[src/rtl/aes_loader_pkg.sv]
// Shared types and widths for the AES stream loader.
package aes_loader_pkg;

  localparam int unsigned WORD_W        = 32;
  localparam int unsigned WORDS_PER_BLK = 4;
  localparam int unsigned BLK_W         = WORD_W * WORDS_PER_BLK;
  localparam int unsigned WCNT_W        = $clog2(WORDS_PER_BLK);

  typedef enum logic [1:0] {
    LOAD_KEY  = 2'd0,
    LOAD_DATA = 2'd1,
    RUN       = 2'd2,
    OUT       = 2'd3
  } state_e;

  // Result payload presented on the output port.
  typedef struct packed {
    logic             err;
    logic [BLK_W-1:0] data;
  } result_t;

endpackage

[src/rtl/aes_stream_loader.sv]
// Word-stream front end and result back end around an AES core: loads key and
// plaintext, runs the core out of reset, and returns the result or a timeout.
module aes_stream_loader
  import aes_loader_pkg::*;
#(
  parameter int unsigned TIMEOUT_CYC = 64,
  parameter int unsigned CNT_W       = 7
) (
  input  logic              clk,
  input  logic              rst_n,
  input  logic              in_valid,
  output logic              in_ready,
  input  logic [WORD_W-1:0] in_word,
  output logic              out_valid,
  input  logic              out_ready,
  output logic [BLK_W-1:0]  out_data,
  output logic              out_err,
  output logic              busy,
  output logic [BLK_W-1:0]  core_key,
  output logic [BLK_W-1:0]  core_data,
  output logic              core_rst_n,
  input  logic              core_finished,
  input  logic [BLK_W-1:0]  core_data_out
);

  state_e             state_q, state_d;
  logic [WCNT_W-1:0]  wcnt_q, wcnt_d;
  logic [CNT_W-1:0]   cnt_q, cnt_d;
  logic [BLK_W-1:0]   key_q, key_d;
  logic [BLK_W-1:0]   data_q, data_d;
  result_t            res_q, res_d;
  logic               out_valid_q, out_valid_d;
  logic               in_ready_q, in_ready_d;
  logic               busy_q, busy_d;
  logic               core_rst_n_q, core_rst_n_d;

  logic accept;
  logic last_word;

  assign accept    = in_valid & in_ready_q;
  assign last_word = (wcnt_q == WCNT_W'(WORDS_PER_BLK - 1));

  always_ff @(posedge clk or negedge rst_n) begin
    if (!rst_n) begin
      state_q      <= LOAD_KEY;
      wcnt_q       <= '0;
      cnt_q        <= '0;
      key_q        <= '0;
      data_q       <= '0;
      res_q        <= '0;
      out_valid_q  <= 1'b0;
      in_ready_q   <= 1'b0;
      busy_q       <= 1'b0;
      core_rst_n_q <= 1'b0;
    end else begin
      state_q      <= state_d;
      wcnt_q       <= wcnt_d;
      cnt_q        <= cnt_d;
      key_q        <= key_d;
      data_q       <= data_d;
      res_q        <= res_d;
      out_valid_q  <= out_valid_d;
      in_ready_q   <= in_ready_d;
      busy_q       <= busy_d;
      core_rst_n_q <= core_rst_n_d;
    end
  end

  always_comb begin
    state_d      = state_q;
    wcnt_d       = wcnt_q;
    cnt_d        = cnt_q;
    key_d        = key_q;
    data_d       = data_q;
    res_d        = res_q;
    core_rst_n_d = core_rst_n_q;

    case (state_q)
      LOAD_KEY: begin
        if (accept) begin
          key_d = {key_q[BLK_W-WORD_W-1:0], in_word};
          if (last_word) begin
            wcnt_d  = '0;
            state_d = LOAD_DATA;
          end else begin
            wcnt_d = wcnt_q + WCNT_W'(1);
          end
        end
      end
      LOAD_DATA: begin
        if (accept) begin
          data_d = {data_q[BLK_W-WORD_W-1:0], in_word};
          if (last_word) begin
            wcnt_d       = '0;
            cnt_d        = '0;
            core_rst_n_d = 1'b1;
            state_d      = RUN;
          end else begin
            wcnt_d = wcnt_q + WCNT_W'(1);
          end
        end
      end
      RUN: begin
        cnt_d = cnt_q + CNT_W'(1);
        // A finished seen on the first run cycle may be left over from the core reset.
        if (core_finished && (cnt_q != '0)) begin
          res_d.data   = core_data_out;
          res_d.err    = 1'b0;
          core_rst_n_d = 1'b0;
          state_d      = OUT;
        end else if (cnt_q == CNT_W'(TIMEOUT_CYC)) begin
          res_d.data   = '0;
          res_d.err    = 1'b1;
          core_rst_n_d = 1'b0;
          state_d      = OUT;
        end
      end
      OUT: begin
        if (out_valid_q && out_ready) begin
          wcnt_d  = '0;
          key_d   = '0;
          data_d  = '0;
          state_d = LOAD_KEY;
        end
      end
      default: state_d = LOAD_KEY;
    endcase

    in_ready_d  = (state_d == LOAD_KEY) || (state_d == LOAD_DATA);
    out_valid_d = (state_d == OUT);
    busy_d      = !((state_d == LOAD_KEY) && (wcnt_d == '0));
  end

  assign in_ready   = in_ready_q;
  assign out_valid  = out_valid_q;
  assign out_data   = res_q.data;
  assign out_err    = res_q.err;
  assign busy       = busy_q;
  assign core_key   = key_q;
  assign core_data  = data_q;
  assign core_rst_n = core_rst_n_q;

endmodule

[config.mk]
export PLATFORM = asap7
export DESIGN_NAME = aes_stream_loader
export DESIGN_NICKNAME = d
export VERILOG_FILES = /design/src/rtl/aes_loader_pkg.sv /design/src/rtl/aes_stream_loader.sv
export SDC_FILE = /design/constraint.sdc
export NUM_CORES = 1
export LEC_CHECK = 0
export BUFFER_PORTS_ARGS = -buffer_cell BUFx4_ASAP7_75t_R
export CORE_UTILIZATION = 40
export CORNER = BC
export CTS_BUF_LIST = BUFx2_ASAP7_75t_R BUFx4_ASAP7_75t_R BUFx8_ASAP7_75t_R
export DETAILED_ROUTE_END_ITERATION = 10
export PLACE_DENSITY = 0.72
export SYNTH_ARGS = -nofsm -noshare
export SYNTH_HDL_FRONTEND = slang
export SYNTH_SLANG_ARGS = --single-unit
[constraint.sdc]
# times in ps, capacitances in fF
create_clock -name clk -period 536 [get_ports clk]
set_input_delay 134 -clock clk [delete_from_list [all_inputs] [get_ports clk]]
set_output_delay 134 -clock clk [all_outputs]
set_load 0.5 [all_outputs]
==> results of run 1 <==
-- power by group --
| group | internal, mW | switching [mW] |
|---|---|---|
| Combinational | 1.23 | 1.06 |
| Sequential | 1.71 | 0.162 |
| Clock | 0.535 | 0.396 |
| Total | 3.47 | 1.61 |
-- cells in the final DEF, fill, tap and decap left out, types with 2 or more instances in the layout --
| master | Yosys | layout |
|---|---|---|
| AND2x2 | 3 | 3 |
| OA211x2 | 2 | 2 |
| OR3x1 | 6 | 6 |
| AND4x1 | 3 | 3 |
| OR2x2 | 3 | 3 |
| AOI21x1 | 5 | 5 |
| INVx1 | 398 | 397 |
| AND3x1 | 38 | 37 |
| BUFx8 | 0 | 60 |
| BUFx3 | 1 | 9 |
| BUFx6f | 12 | 7 |
| AO21x1 | 40 | 40 |
| AO32x1 | 352 | 352 |
| OA21x2 | 5 | 5 |
| OR5x1 | 2 | 2 |
| OR4x1 | 2 | 2 |
| BUFx2 | 117 | 15 |
| INVx2 | 1 | 5 |
| OAI21x1 | 6 | 6 |
| TIEHIx1 | 1 | 400 |
| AND5x1 | 2 | 2 |
| NAND2x1 | 5 | 5 |
| BUFx4 | 0 | 552 |
| DFFASRHQNx1 | 400 | 400 |
| INVx3 | 0 | 3 |
-- registers in the layout (all words and copies together), names as in the netlist --
name,cells
wcnt_q,2
core_data,128
core_key,128
cnt_q,7
out_valid,1
state_q,2
out_data,128
out_err,1
in_ready,1
busy,1
core_rst_n,1
-- worst max-delay path by stage --
| stage | start | to | slack, ps |
|---|---|---|---|
| floorplan | in_valid | core_data[119]$_DFFE_PN0P_ | 278 |
| global placement | in_valid | core_key[112]$_DFFE_PN0P_ | 180 |
| detailed placement | in_valid | core_key[75]$_DFFE_PN0P_ | 177 |
| CTS | state_q[0]$_DFF_PN0_ | core_data[113]$_DFFE_PN0P_ | 191 |
| global route | state_q[0]$_DFF_PN0_ | core_data[77]$_DFFE_PN0P_ | 151 |
| finish | state_q[0]$_DFF_PN0_ | core_data[113]$_DFFE_PN0P_ | 137 |
-- kinds of logic after synthesis --
group	share of synthesized area
AO/OA/AOI/OAI	0.204
XOR/XNOR	0.000686
buffers and inverters	0.120
flip-flops	0.648
other	0.000187
AND/OR/NAND/NOR	0.0272
-- per-layer routing --
layer / global-route usage / vias to the layer above / part of all wire
M2: 0.225 / 10200 / 0.29
M3: 0.217 / 1650 / 0.47
M7: 0 / - / 0
M6: 0 / 0 / 0
M5: 0.0262 / 0 / 0.040
M4: 0.0843 / 295 / 0.20
M1: - / 6318 / -
-- critical path: cells and delay by family, from the launching register on --
family / cells / cell delay (ps)
buffers and inverters: 4 / 109
DFF: 1 / 62
AOI/OAI and AO/OA: 1 / 63
and+or+nand+nor: 2 / 58
-- area by class of cell --
class / count / area, um2
multi-input cells: 485 / 54.4
inverters: 399 / 17.5
well taps: 178 / 5.19
repair buffers: 569 / 58.3
clock buffers: 74 / 11.4
clock inverters: 7 / 0.481
fillers: 2809 / 264
tie cells: 400 / 17.5
flip-flops and latches: 400 / 152
-- per-stage QoR --
step | worst slack [ps] | power [mW]
6_report | 137 | 5.09
5_1_grt | 151 | 5.26
4_1_cts | 191 | 5.10
3_5_place_dp | 177 | 4.17
3_3_place_gp | 180 | 4.14
2_1_floorplan | 278 | 3.15
==> metrics.md, run 1 <==
| Metric | Value |
|---|---|
| Slew Viols, Final | 93 |
| Setup Skew | 4.37 ps |
| Worst Hold End | out_err$_DFFE_PN0P_ |
| Post-synthesis register bit count | 400 |
| Maximum clock frequency | 2.51 GHz |
| Nets | 2466 |
| Crit path cell chain | INVx2, BUFx3, AND4x1, BUFx3, NOR2x2, BUFx6f, AO32x1 |
| CTS Buf Count | 46 |
| Max-slew headroom | -0.227 |
| M3 wire len | 3090 um |
| CTS H-tree depth | 2 |
| Worst hold stages | 1 |
| Initial core utilization | 0.403 |
| WL M2 | 1910 um |
| Arr. time, crit path | 457 ps |
| Share of layout cells above drive strength 1 | 0.288 |
| Crit Path Class | register to register |
| Synth Warn # | 1 |
| Avg Synthesized Cell Area | 0.165 um2 |
| Total negative slack | 0 ps |
| RR Endpoint | core_data[113]$_DFFE_PN0P_ |
| Final core occ | 0.545 |
| RSZ-0062 raised after global routing | false |
| Peak supply drop | 0.00420 V |
| WL final | 6570 um |
| Final period utilization | 0.744 |
| Most frequent cell after synthesis | DFFASRHQNx1 |
| Antenna viol nets, final | 0 |
| Ports | 554 |
| CP Capture Type | register |
| Layout Cells excl Fill | 2512 |
| Routed vias/inst | 7.33 |
| Final hold viol count | 0 |
| DR DRC count | 0 |
| Vias | 18400 |
| Leak pwr | 130 nW |
| Chip height | 26.2 um |
| First-pass GRT wire length | 9670 um |
| Top cells by area, synth | DFFASRHQNx1, AO32x1, INVx1 |
| R2R depth | 7 |
| Area grow syn2layout | 35.2% |
| Port bufs | 553 |
| RD Place Congestion | 0.594 |
| Hold crit path type | register to register |
| Ys flop type | DFFASRHQNx1 |
| Pin count of the biggest net entering global routing | 135 |
| CP max-delay cell | AO32x1 |
| CTS tree | done |
| Clock Latency Late Sink | 65 ps |
| Post-synth cell types | 33 |
| Die X | 26.2 um |
| Final Setup Violations | 0 |
| CTS max path bufs | 3 |
| Drt first pass iters | 5 |
| Core footprint | 580 um2 |
| Final HPWL DP | 4700 um |
| Worst Max-Slew Pin Slew | 393 ps |
| Antenna cells | 0 |
| M4 WL | 1320 um |
| Failing checks | max-slew violations |
| Routed WL per cell | 2.62 um |
| Status | finished with violations |
| Clk sinks | 400 |
| CTS Root Cell | BUFx8 |
| Sequential area share after synthesis | 0.648 |
| Synth cell count leaders | DFFASRHQNx1, INVx1, AO32x1 |
| Die area | 685 um2 |
| Pwr dens | 16100 mW/mm2 |
| Critical path's most frequent cell | BUFx3 |
| Clk slew on worst S/H paths | 11 ps |
| R2r setup slk | 137 ps |
| Placed Area | 304 um2 |
| Required time of the worst setup path | 594 ps |
| CP max FO | 128 |
| Initial DRC count | 816 |
| Crit start category | register |
| Ys async rst share | 1.00 |
| Fin area | 316 um2 |
| Number of global-route vias before repair | 16600 |
| Post-CTS resize count | 0 |
| Post-CTS Hold Fix Bufs | 0 |
| Post-Syn Instances | 1417 |
| Final min period | 399 ps |
| Synthesized area | 234 um2 |
| CP peak stage delay | 63 ps |
| Remaining Overflow, GRT | 0 |
| Yosys top cell area share | 0.648 |
| Min-delay src | out_err$_DFFE_PN0P_ |
| MaxCap Viol Count | 0 |
| Largest area contributor in the netlist | DFFASRHQNx1 |
| Post-CTS setup buffers | 0 |
| Reg2Reg Launch Point | state_q[0]$_DFF_PN0_ |
| Tot GR Track Use | 0.112 |
| # rows | 89 |
| Fin Hold WS | 38.3 ps |
| Placed cells | 2431 |
(Power assumes the default switching activity.)
==> inputs of run 2 (changes only) <==
--- a/config.mk
+++ b/config.mk
@@ -5,12 +5,13 @@
 export SDC_FILE = /design/constraint.sdc
 export NUM_CORES = 1
 export LEC_CHECK = 0
+export ABC_AREA = 1
 export BUFFER_PORTS_ARGS = -buffer_cell BUFx4_ASAP7_75t_R
 export CORE_UTILIZATION = 40
 export CORNER = BC
 export CTS_BUF_LIST = BUFx2_ASAP7_75t_R BUFx4_ASAP7_75t_R BUFx8_ASAP7_75t_R
 export DETAILED_ROUTE_END_ITERATION = 10
-export PLACE_DENSITY = 0.72
+export PLACE_DENSITY = 0.74
 export SYNTH_ARGS = -nofsm -noshare
 export SYNTH_HDL_FRONTEND = slang
 export SYNTH_SLANG_ARGS = --single-unit
==> constraint.sdc (replaced) <==
# times in ps, capacitances in fF
create_clock -name clk -period 320 [get_ports clk]
set_input_delay 80 -clock clk [delete_from_list [all_inputs] [get_ports clk]]
set_output_delay 80 -clock clk [all_outputs]
set_load 0.5 [all_outputs]
==> metrics.md, run 2 <==
| Metric | Value |
|---|---|
| Share of layout cells above drive strength 1 | 0.270 (-0.0183) |
| RSZ-0062 raised after global routing | false |
| Max-slew headroom | 0.265 (+0.492) |
| Ys flop type | DFFASRHQNx1 |
| Clk pwr share | 0.207 (+0.024) |
| Post-CTS Hold Fix Bufs | 0 (unchanged) |
| Yosys top cell area share | 0.623 (-0.0248) |
| Vias | 18800 (+2.2%) |
| Avg Synthesized Cell Area | 0.155 um2 (-6.0%) |
| Area grow syn2layout | 35.6% |
| Most common cell after layout, fill and taps aside | BUFx4 |
| Slew Viols, Final | 0 (-100%) |
| XOR/XNOR Fraction of Synth Area | 0.000659 (-0.0000262) |
| Largest area contributor in the netlist | DFFASRHQNx1 |
| CTS Buf Count | 45 (-2.2%) |
| Required time of the worst setup path | 377 ps (-217 ps) |
| Placed Area | 318 um2 (+4.3%) |
| RD Place Congestion | 0.594 (about the same) |
| Fraction of the mapped netlist area in adder cells | 0 (unchanged) |
| Net Switching | 2.65 mW (+64%) |
| CP max FO | 37 (-71%) |
| Crit Path Class | register to register |
| Antenna cells | 0 (unchanged) |
| Hold crit path type | input port to asynchronous set/reset pin |
| Post-synth cell types | 26 (-21%) |
| Die area | 711 um2 (+3.7%) |
| Final Setup Violations | 0 (unchanged) |
| Ys async rst share | 1.00 (unchanged) |
| DR DRC count | 0 (unchanged) |
| Synth Warn # | 1 (unchanged) |
| Status | finished, final reports clean |
| Fin area | 330 um2 (+4.2%) |
| Tot GR Track Use | 0.110 (-0.00197) |
| Worst Max-Slew Pin Slew | 235 ps (-157 ps) |
| Maximum clock frequency | 3.86 GHz (+54%) |
| Tot Pwr | 7.57 mW (+49%) |
| WL M2 | 1960 um (+2.8%) |
| Drt first pass iters | 4 (-1) |
| M3 wire len | 3110 um (+0.75%) |
| Leak pwr | 147 nW (+13%) |
| Arr. time, crit path | 316 ps (-141 ps) |
| M4 WL | 1250 um (-5.0%) |
| WL final | 6680 um (+1.7%) |
| Pin count of the biggest net entering global routing | 99 (-27%) |
| Antenna viol nets, final | 0 (unchanged) |
| Post-CTS setup buffers | 0 (unchanged) |
| Remaining Overflow, GRT | 0 (unchanged) |
| CTS tree | done |
| Commonest cells after routing, fill and taps aside | BUFx4, INVx1, DFFASRHQNx1, TIEHIx1, AO32x1 |
| Initial DRC count | 598 (-27%) |
| Busiest metal layer after global routing | M2 |
| Post-CTS resize count | 0 (unchanged) |
| Port bufs | 553 (unchanged) |
| Setup Skew | 5.89 ps (+1.52 ps) |
| Number of global-route vias before repair | 17300 (+3.8%) |
| Synth cell count leaders | INVx1, DFFASRHQNx1, AO32x1 |
| Sequential area share after synthesis | 0.623 (-0.0248) |
| Crit start category | register |
| # rows | 91 (+2.2%) |
| Routed vias/inst | 6.97 (-4.9%) |
| Routed WL per cell | 2.47 um (-5.4%) |
| Top cells by area, synth | DFFASRHQNx1, INVx1, AO32x1 |
| Final min period | 259 ps (-140 ps) |
| Logic pwr share | 0.423 (-0.027) |
| CTS H-tree depth | 2 (unchanged) |
| Compound-Gate Fraction of Synth Area | 0.201 (-0.00226) |
| CTS max path bufs | 3 (unchanged) |
| Clk sinks | 400 (unchanged) |
| Total negative slack | 0 ps (unchanged) |
| Most frequent cell after synthesis | INVx1 |
| Peak supply drop | 0.00770 V (+83%) |
| Switching share of total power | 0.350 (+0.0331) |
| Initial core utilization | 0.402 (-0.00130) |
| Pwr dens | 23000 mW/mm2 (+43%) |
| Simple-gate share of the synthesized area | 0.0417 (+0.0144) |
| Die X | 26.7 um (+1.8%) |
| Post-synthesis register bit count | 400 (unchanged) |
| M4 Track Usage GR | 0.0757 (-0.00861) |
| Main combinational cell family by area after synthesis | compound AO/OA/AOI/OAI gates |
| RR Endpoint | out_data[100]$_DFFE_PN0P_ |
| Clk slew on worst S/H paths | 12 ps (about the same) |
| Post-Syn Instances | 1567 (+11%) |
| Ports | 554 (unchanged) |
| Final HPWL DP | 5080 um (+8.0%) |
| Chip height | 26.7 um (+1.8%) |
| MaxCap Viol Count | 0 (unchanged) |
| P_int | 4.92 mW (+42%) |
| Grt M2 use | 0.222 (-0.00384) |
| Nets | 2651 (+7.5%) |
| Final period utilization | 0.810 (+0.0652) |
| R2R depth | 6 (-1) |
| CTS Root Cell | BUFx8 |
| Reg2Reg Launch Point | state_q[1]$_DFF_PN0_ |
| Clock Latency Late Sink | 67 ps (+2 ps) |
| Final hold viol count | 0 (unchanged) |
| Routing usage on M3 | 0.212 (-0.00439) |
| CP Capture Type | register |
| Core footprint | 605 um2 (+4.3%) |
| Synthesized area | 243 um2 (+4.0%) |
| R2r setup slk | 61 ps (-76 ps) |
| First-pass GRT wire length | 9810 um (+1.4%) |
| Sequential Power Share | 0.370 (+0.003) |
[run 2: how the worst max path moves through the flow]
stage                                    start                    endpoint  slack, ps  cells past startpoint
after floorplan                       in_valid  core_data[119]$_DFFE_PN0P_        106                      8
after global placement                in_valid    core_key[82]$_DFFE_PN0P_         46                      8
after detailed placement              in_valid    core_key[82]$_DFFE_PN0P_         44                      8
after CTS                 state_q[1]$_DFF_PN0_   core_data[10]$_DFFE_PN0P_         64                      8
after global routing      state_q[1]$_DFF_PN0_   core_data[10]$_DFFE_PN0P_         53                      8
final                     state_q[1]$_DFF_PN0_   out_data[100]$_DFFE_PN0P_         61                      6
[run 2: layer usage]
layer / share of wire / vias up
M1: - / 6510
M2: 0.29 / 10300
M3: 0.47 / 1701
M4: 0.19 / 318
M5: 0.054 / 2
M6: 0 / 0
M7: 0 / -
[run 2: layout make-up]
type	count	area, um2
fillers	2959	275
inverters	537	23.5
repair buffers	585	60.2
clock inverters	7	0.773
flip-flops and latches	400	152
well taps	182	5.31
clock buffers	72	11.3
tie cells	400	17.5
multi-input cells	517	59.5
[run 2: cell families (layout without fill, tap and decap cells)]
kind of cell	Yosys count	in the layout
DFF	400	400
buffers and inverters	649	1201
other	1	400
xor gates and xnor gates	1	1
and+or+nand+nor	111	111
AOI/OAI and AO/OA	405	405
[run 2: power by group through the flow]
stage | logic, mW | registers, mW | clock network, mW
6_report | 3.20 | 2.80 | 1.56
5_1_grt | 3.35 | 2.83 | 1.63
4_1_cts | 3.21 | 2.81 | 1.58
3_5_place_dp | 3.20 | 2.84 | 0
3_3_place_gp | 3.17 | 2.83 | 0
2_1_floorplan | 1.79 | 2.78 | 0
[run 2: critical path, cell delays in order, from the launching register on]
cell	delay, ps
DFFASRHQNx1	64
INVx3	21
AND3x1	24
OAI21x1	28
NAND2x2	30
BUFx6f	27
OAI22x1	21
[run 2: per-stage QoR]
| stage | hold WS [ps] | instances | worst slack, ps | utilization |
|---|---|---|---|---|
| final | 14.9 | 2700 | 60.9 | 0.545 |
| after global routing | 11.5 | 2700 | 53.3 | 0.545 |
| after CTS | 14.5 | 2700 | 63.6 | 0.545 |
| after detailed placement | 37.5 | 2621 | 43.7 | 0.525 |
| after global placement | 37.3 | 2621 | 45.6 | 0.525 |
| after floorplan | 36.3 | 1966 | 106 | - |
==> inputs of run 3 (changes only) <==
--- a/config.mk
+++ b/config.mk
@@ -5,13 +5,13 @@
 export SDC_FILE = /design/constraint.sdc
 export NUM_CORES = 1
 export LEC_CHECK = 0
-export ABC_AREA = 1
+export ABC_AREA = 0
 export BUFFER_PORTS_ARGS = -buffer_cell BUFx4_ASAP7_75t_R
 export CORE_UTILIZATION = 40
 export CORNER = BC
 export CTS_BUF_LIST = BUFx2_ASAP7_75t_R BUFx4_ASAP7_75t_R BUFx8_ASAP7_75t_R
 export DETAILED_ROUTE_END_ITERATION = 10
-export PLACE_DENSITY = 0.74
+export PLACE_DENSITY = 0.72
 export SYNTH_ARGS = -nofsm -noshare
 export SYNTH_HDL_FRONTEND = slang
 export SYNTH_SLANG_ARGS = --single-unit
==> constraint.sdc (replaced) <==
# times in ps, capacitances in fF
create_clock -name clk -period 260 [get_ports clk]
set_input_delay 65 -clock clk [delete_from_list [all_inputs] [get_ports clk]]
set_output_delay 65 -clock clk [all_outputs]
set_load 0.5 [all_outputs]
==> metrics.md, run 3 (synthesis gave the netlist of run 1 again) <==
| Metric | Value |
|---|---|
| WL final | 6720 um (+0.54%) |
| Crit start category | register |
| Worst Max-Slew Pin Slew | 392 ps (+157 ps) |
| CTS max path bufs | 3 (unchanged) |
| Commonest cells after routing, fill and taps aside | BUFx4, DFFASRHQNx1, TIEHIx1, INVx1, AO32x1 |
| Chip height | 26.2 um (-1.8%) |
| Required time of the worst setup path | 319 ps (-58 ps) |
| Clock Latency Late Sink | 65 ps (-2 ps) |
| Maximum clock frequency | 3.26 GHz (-16%) |
| Nets | 2485 (-6.3%) |
| Antenna viol nets, final | 0 (unchanged) |
| MaxCap Viol Count | 0 (unchanged) |
| Layout fillers | 2845 (-3.9%) |
| Routed vias/inst | 7.42 (+6.5%) |
| CP max-delay cell | DFFASRHQNx1 |
| CP startpoint | state_q[0]$_DFF_PN0_ |
| Final hold viol count | 0 (unchanged) |
| Clk sinks | 400 (unchanged) |
| Vias | 18800 (-0.14%) |
| CTS Root Cell | BUFx8 |
| Remaining Overflow, GRT | 0 (unchanged) |
| Initial core utilization | 0.403 (+0.00130) |
| Antenna cells | 0 (unchanged) |
| Clk slew on worst S/H paths | 12 ps (about the same) |
| Pwr dens | 33100 mW/mm2 (+44%) |
| Ports | 554 (unchanged) |
| Tot GR Track Use | 0.113 (+0.00368) |
| Post-CTS setup buffers | 0 (unchanged) |
| First-pass GRT wire length | 9800 um (about the same) |
| # rows | 89 (-2.2%) |
| Area grow syn2layout | 36.3% |
| Placed Area | 307 um2 (-3.4%) |
| DR DRC count | 0 (unchanged) |
| Peak supply drop | 0.0115 V (+50%) |
| Fin area | 319 um2 (-3.3%) |
| Reg2Reg Launch Point | state_q[0]$_DFF_PN0_ |
| Final min period | 307 ps (+47.6 ps) |
| RD Place Congestion | 0.608 (+2.3%) |
| Hold crit path type | input port to asynchronous set/reset pin |
| Die X | 26.2 um (-1.8%) |
| Share of layout cells above drive strength 1 | 0.294 (+0.0243) |
| CP max FO | 128 (+250%) |
| Post-placement worst setup slack | 31.9 ps (-11.7 ps) |
| Leak pwr | 133 nW (-9.8%) |
| CTS H-tree depth | 2 (unchanged) |
| Final Setup Violations | 128 (+128) |
| Status | finished with violations |
| Final period utilization | 1.18 (+0.370) |
| Crit path cell chain | BUFx3, BUFx6f, AO32x1 |
| Slew Viols, Final | 89 (+89) |
| Core footprint | 580 um2 (-4.1%) |
| Die area | 685 um2 (-3.5%) |
| CTS Buf Count | 46 (+2.2%) |
| Post-CTS resize count | 0 (unchanged) |
| Setup Skew | 4.40 ps (-1.49 ps) |
| RSZ-0062 raised after global routing | false |
| Max-slew headroom | -0.225 (-0.490) |
| Failing checks | max-slew violations, negative setup slack |
| RR Endpoint | core_key[113]$_DFFE_PN0P_ |
| CTS tree | done |
| Routed WL per cell | 2.65 um (+7.2%) |
| Drt first pass iters | 4 (unchanged) |
| Initial DRC count | 756 (+26%) |
| Port bufs | 553 (unchanged) |
| Most common cell after layout, fill and taps aside | BUFx4 |
| R2r setup slk | -47 ps (-108 ps) |
| Number of global-route vias before repair | 16700 (-3.5%) |
| Arr. time, crit path | 365 ps (+49 ps) |
| Pin count of the biggest net entering global routing | 129 (+30%) |
| Crit Path Class | register to register |
| R2R depth | 3 (-3) |
| Final HPWL DP | 4870 um (-4.1%) |
| CP peak stage delay | 66 ps (+2 ps) |
| Setup slack after layout | -46.7 ps (-108 ps) |
| CP Capture Type | register |
## run 3: changes by cell type in the layout (fill, tap and decap cells not counted), moves of 4 or more
| cell | change |
|---|---|
| BUFx8 | -4 |
| OR3x1 | +5 |
| BUFx2 | +7 |
| NAND2x1 | -14 |
| AO32x1 | +160 |
| OAI22x1 | -128 |
| AND3x1 | -29 |
| AO21x1 | -28 |
| INVx1 | -138 |
| NOR2x1 | -9 |
## run 3: stage by stage
step / TNS (ps) / total power, mW / util / instances / hold WS (ps)
finish: -3263 / 10.6 / 0.549 / 2532 / 17.6
global route: 0 / 10.8 / 0.549 / 2532 / 13.0
CTS: 0 / 10.5 / 0.549 / 2530 / 1.04
detailed placement: 0 / 8.65 / 0.529 / 2448 / 39.3
global placement: 0 / 8.58 / 0.529 / 2448 / 37.9
floorplan: 0 / 6.49 / - / 1816 / 36.8
## run 3: repair_timing
item	CTS	global route
endpoints found under the setup margin	0	21
hold buffers	0	1
endpoints found under the hold margin	0	3
## run 3: how the worst max path moves through the flow
stage | to | slack (ps) | cells after the start
2_1_floorplan | core_data[119]$_DFFE_PN0P_ | 61 | 7
3_3_place_gp | core_key[78]$_DFFE_PN0P_ | 36 | 5
3_5_place_dp | out_data[64]$_DFFE_PN0P_ | 32 | 5
4_1_cts | core_key[103]$_DFFE_PN0P_ | 26 | 5
5_1_grt | core_data[102]$_DFFE_PN0P_ | 5 | 5
6_report | core_key[113]$_DFFE_PN0P_ | -47 | 3
## run 3: final cells by class
class,count,area (um2),share of cell area
tie cells,400,17.5,0.0549
flip-flops and latches,400,152,0.476
clock inverters,8,0.539,0.00169
repair buffers,588,61.0,0.191
well taps,178,5.19,0.0163
multi-input cells,485,54.4,0.171
inverters,399,17.5,0.0548
clock buffers,74,11.0,0.0345
## run 3: per-layer routing
metal  vias to the layer above  global-route usage  wire (um)
M1                        6357                   -          -
M2                       10300               0.233       1950
M3                        1845               0.222       3170
M4                         302              0.0809       1360
M5                           4              0.0242        236
M6                           0                   0          1
M7                           -                   0          0
## run 3: worst max-delay path: cells and delay by family, from the launching register on
kind | cells | cell delay (ps)
buffers and inverters | 2 | 48
AO/OA/AOI/OAI | 1 | 63
flip-flops | 1 | 66
## run 3: where the power goes
part           leakage [nW]  total [mW]  switching [mW]  internal (mW)
Combinational          78.9        4.83            2.24           2.60
Clock                  9.54        1.87           0.819           1.05
Sequential             44.3        3.85           0.315           3.54
Total                   133        10.6            3.37           7.19
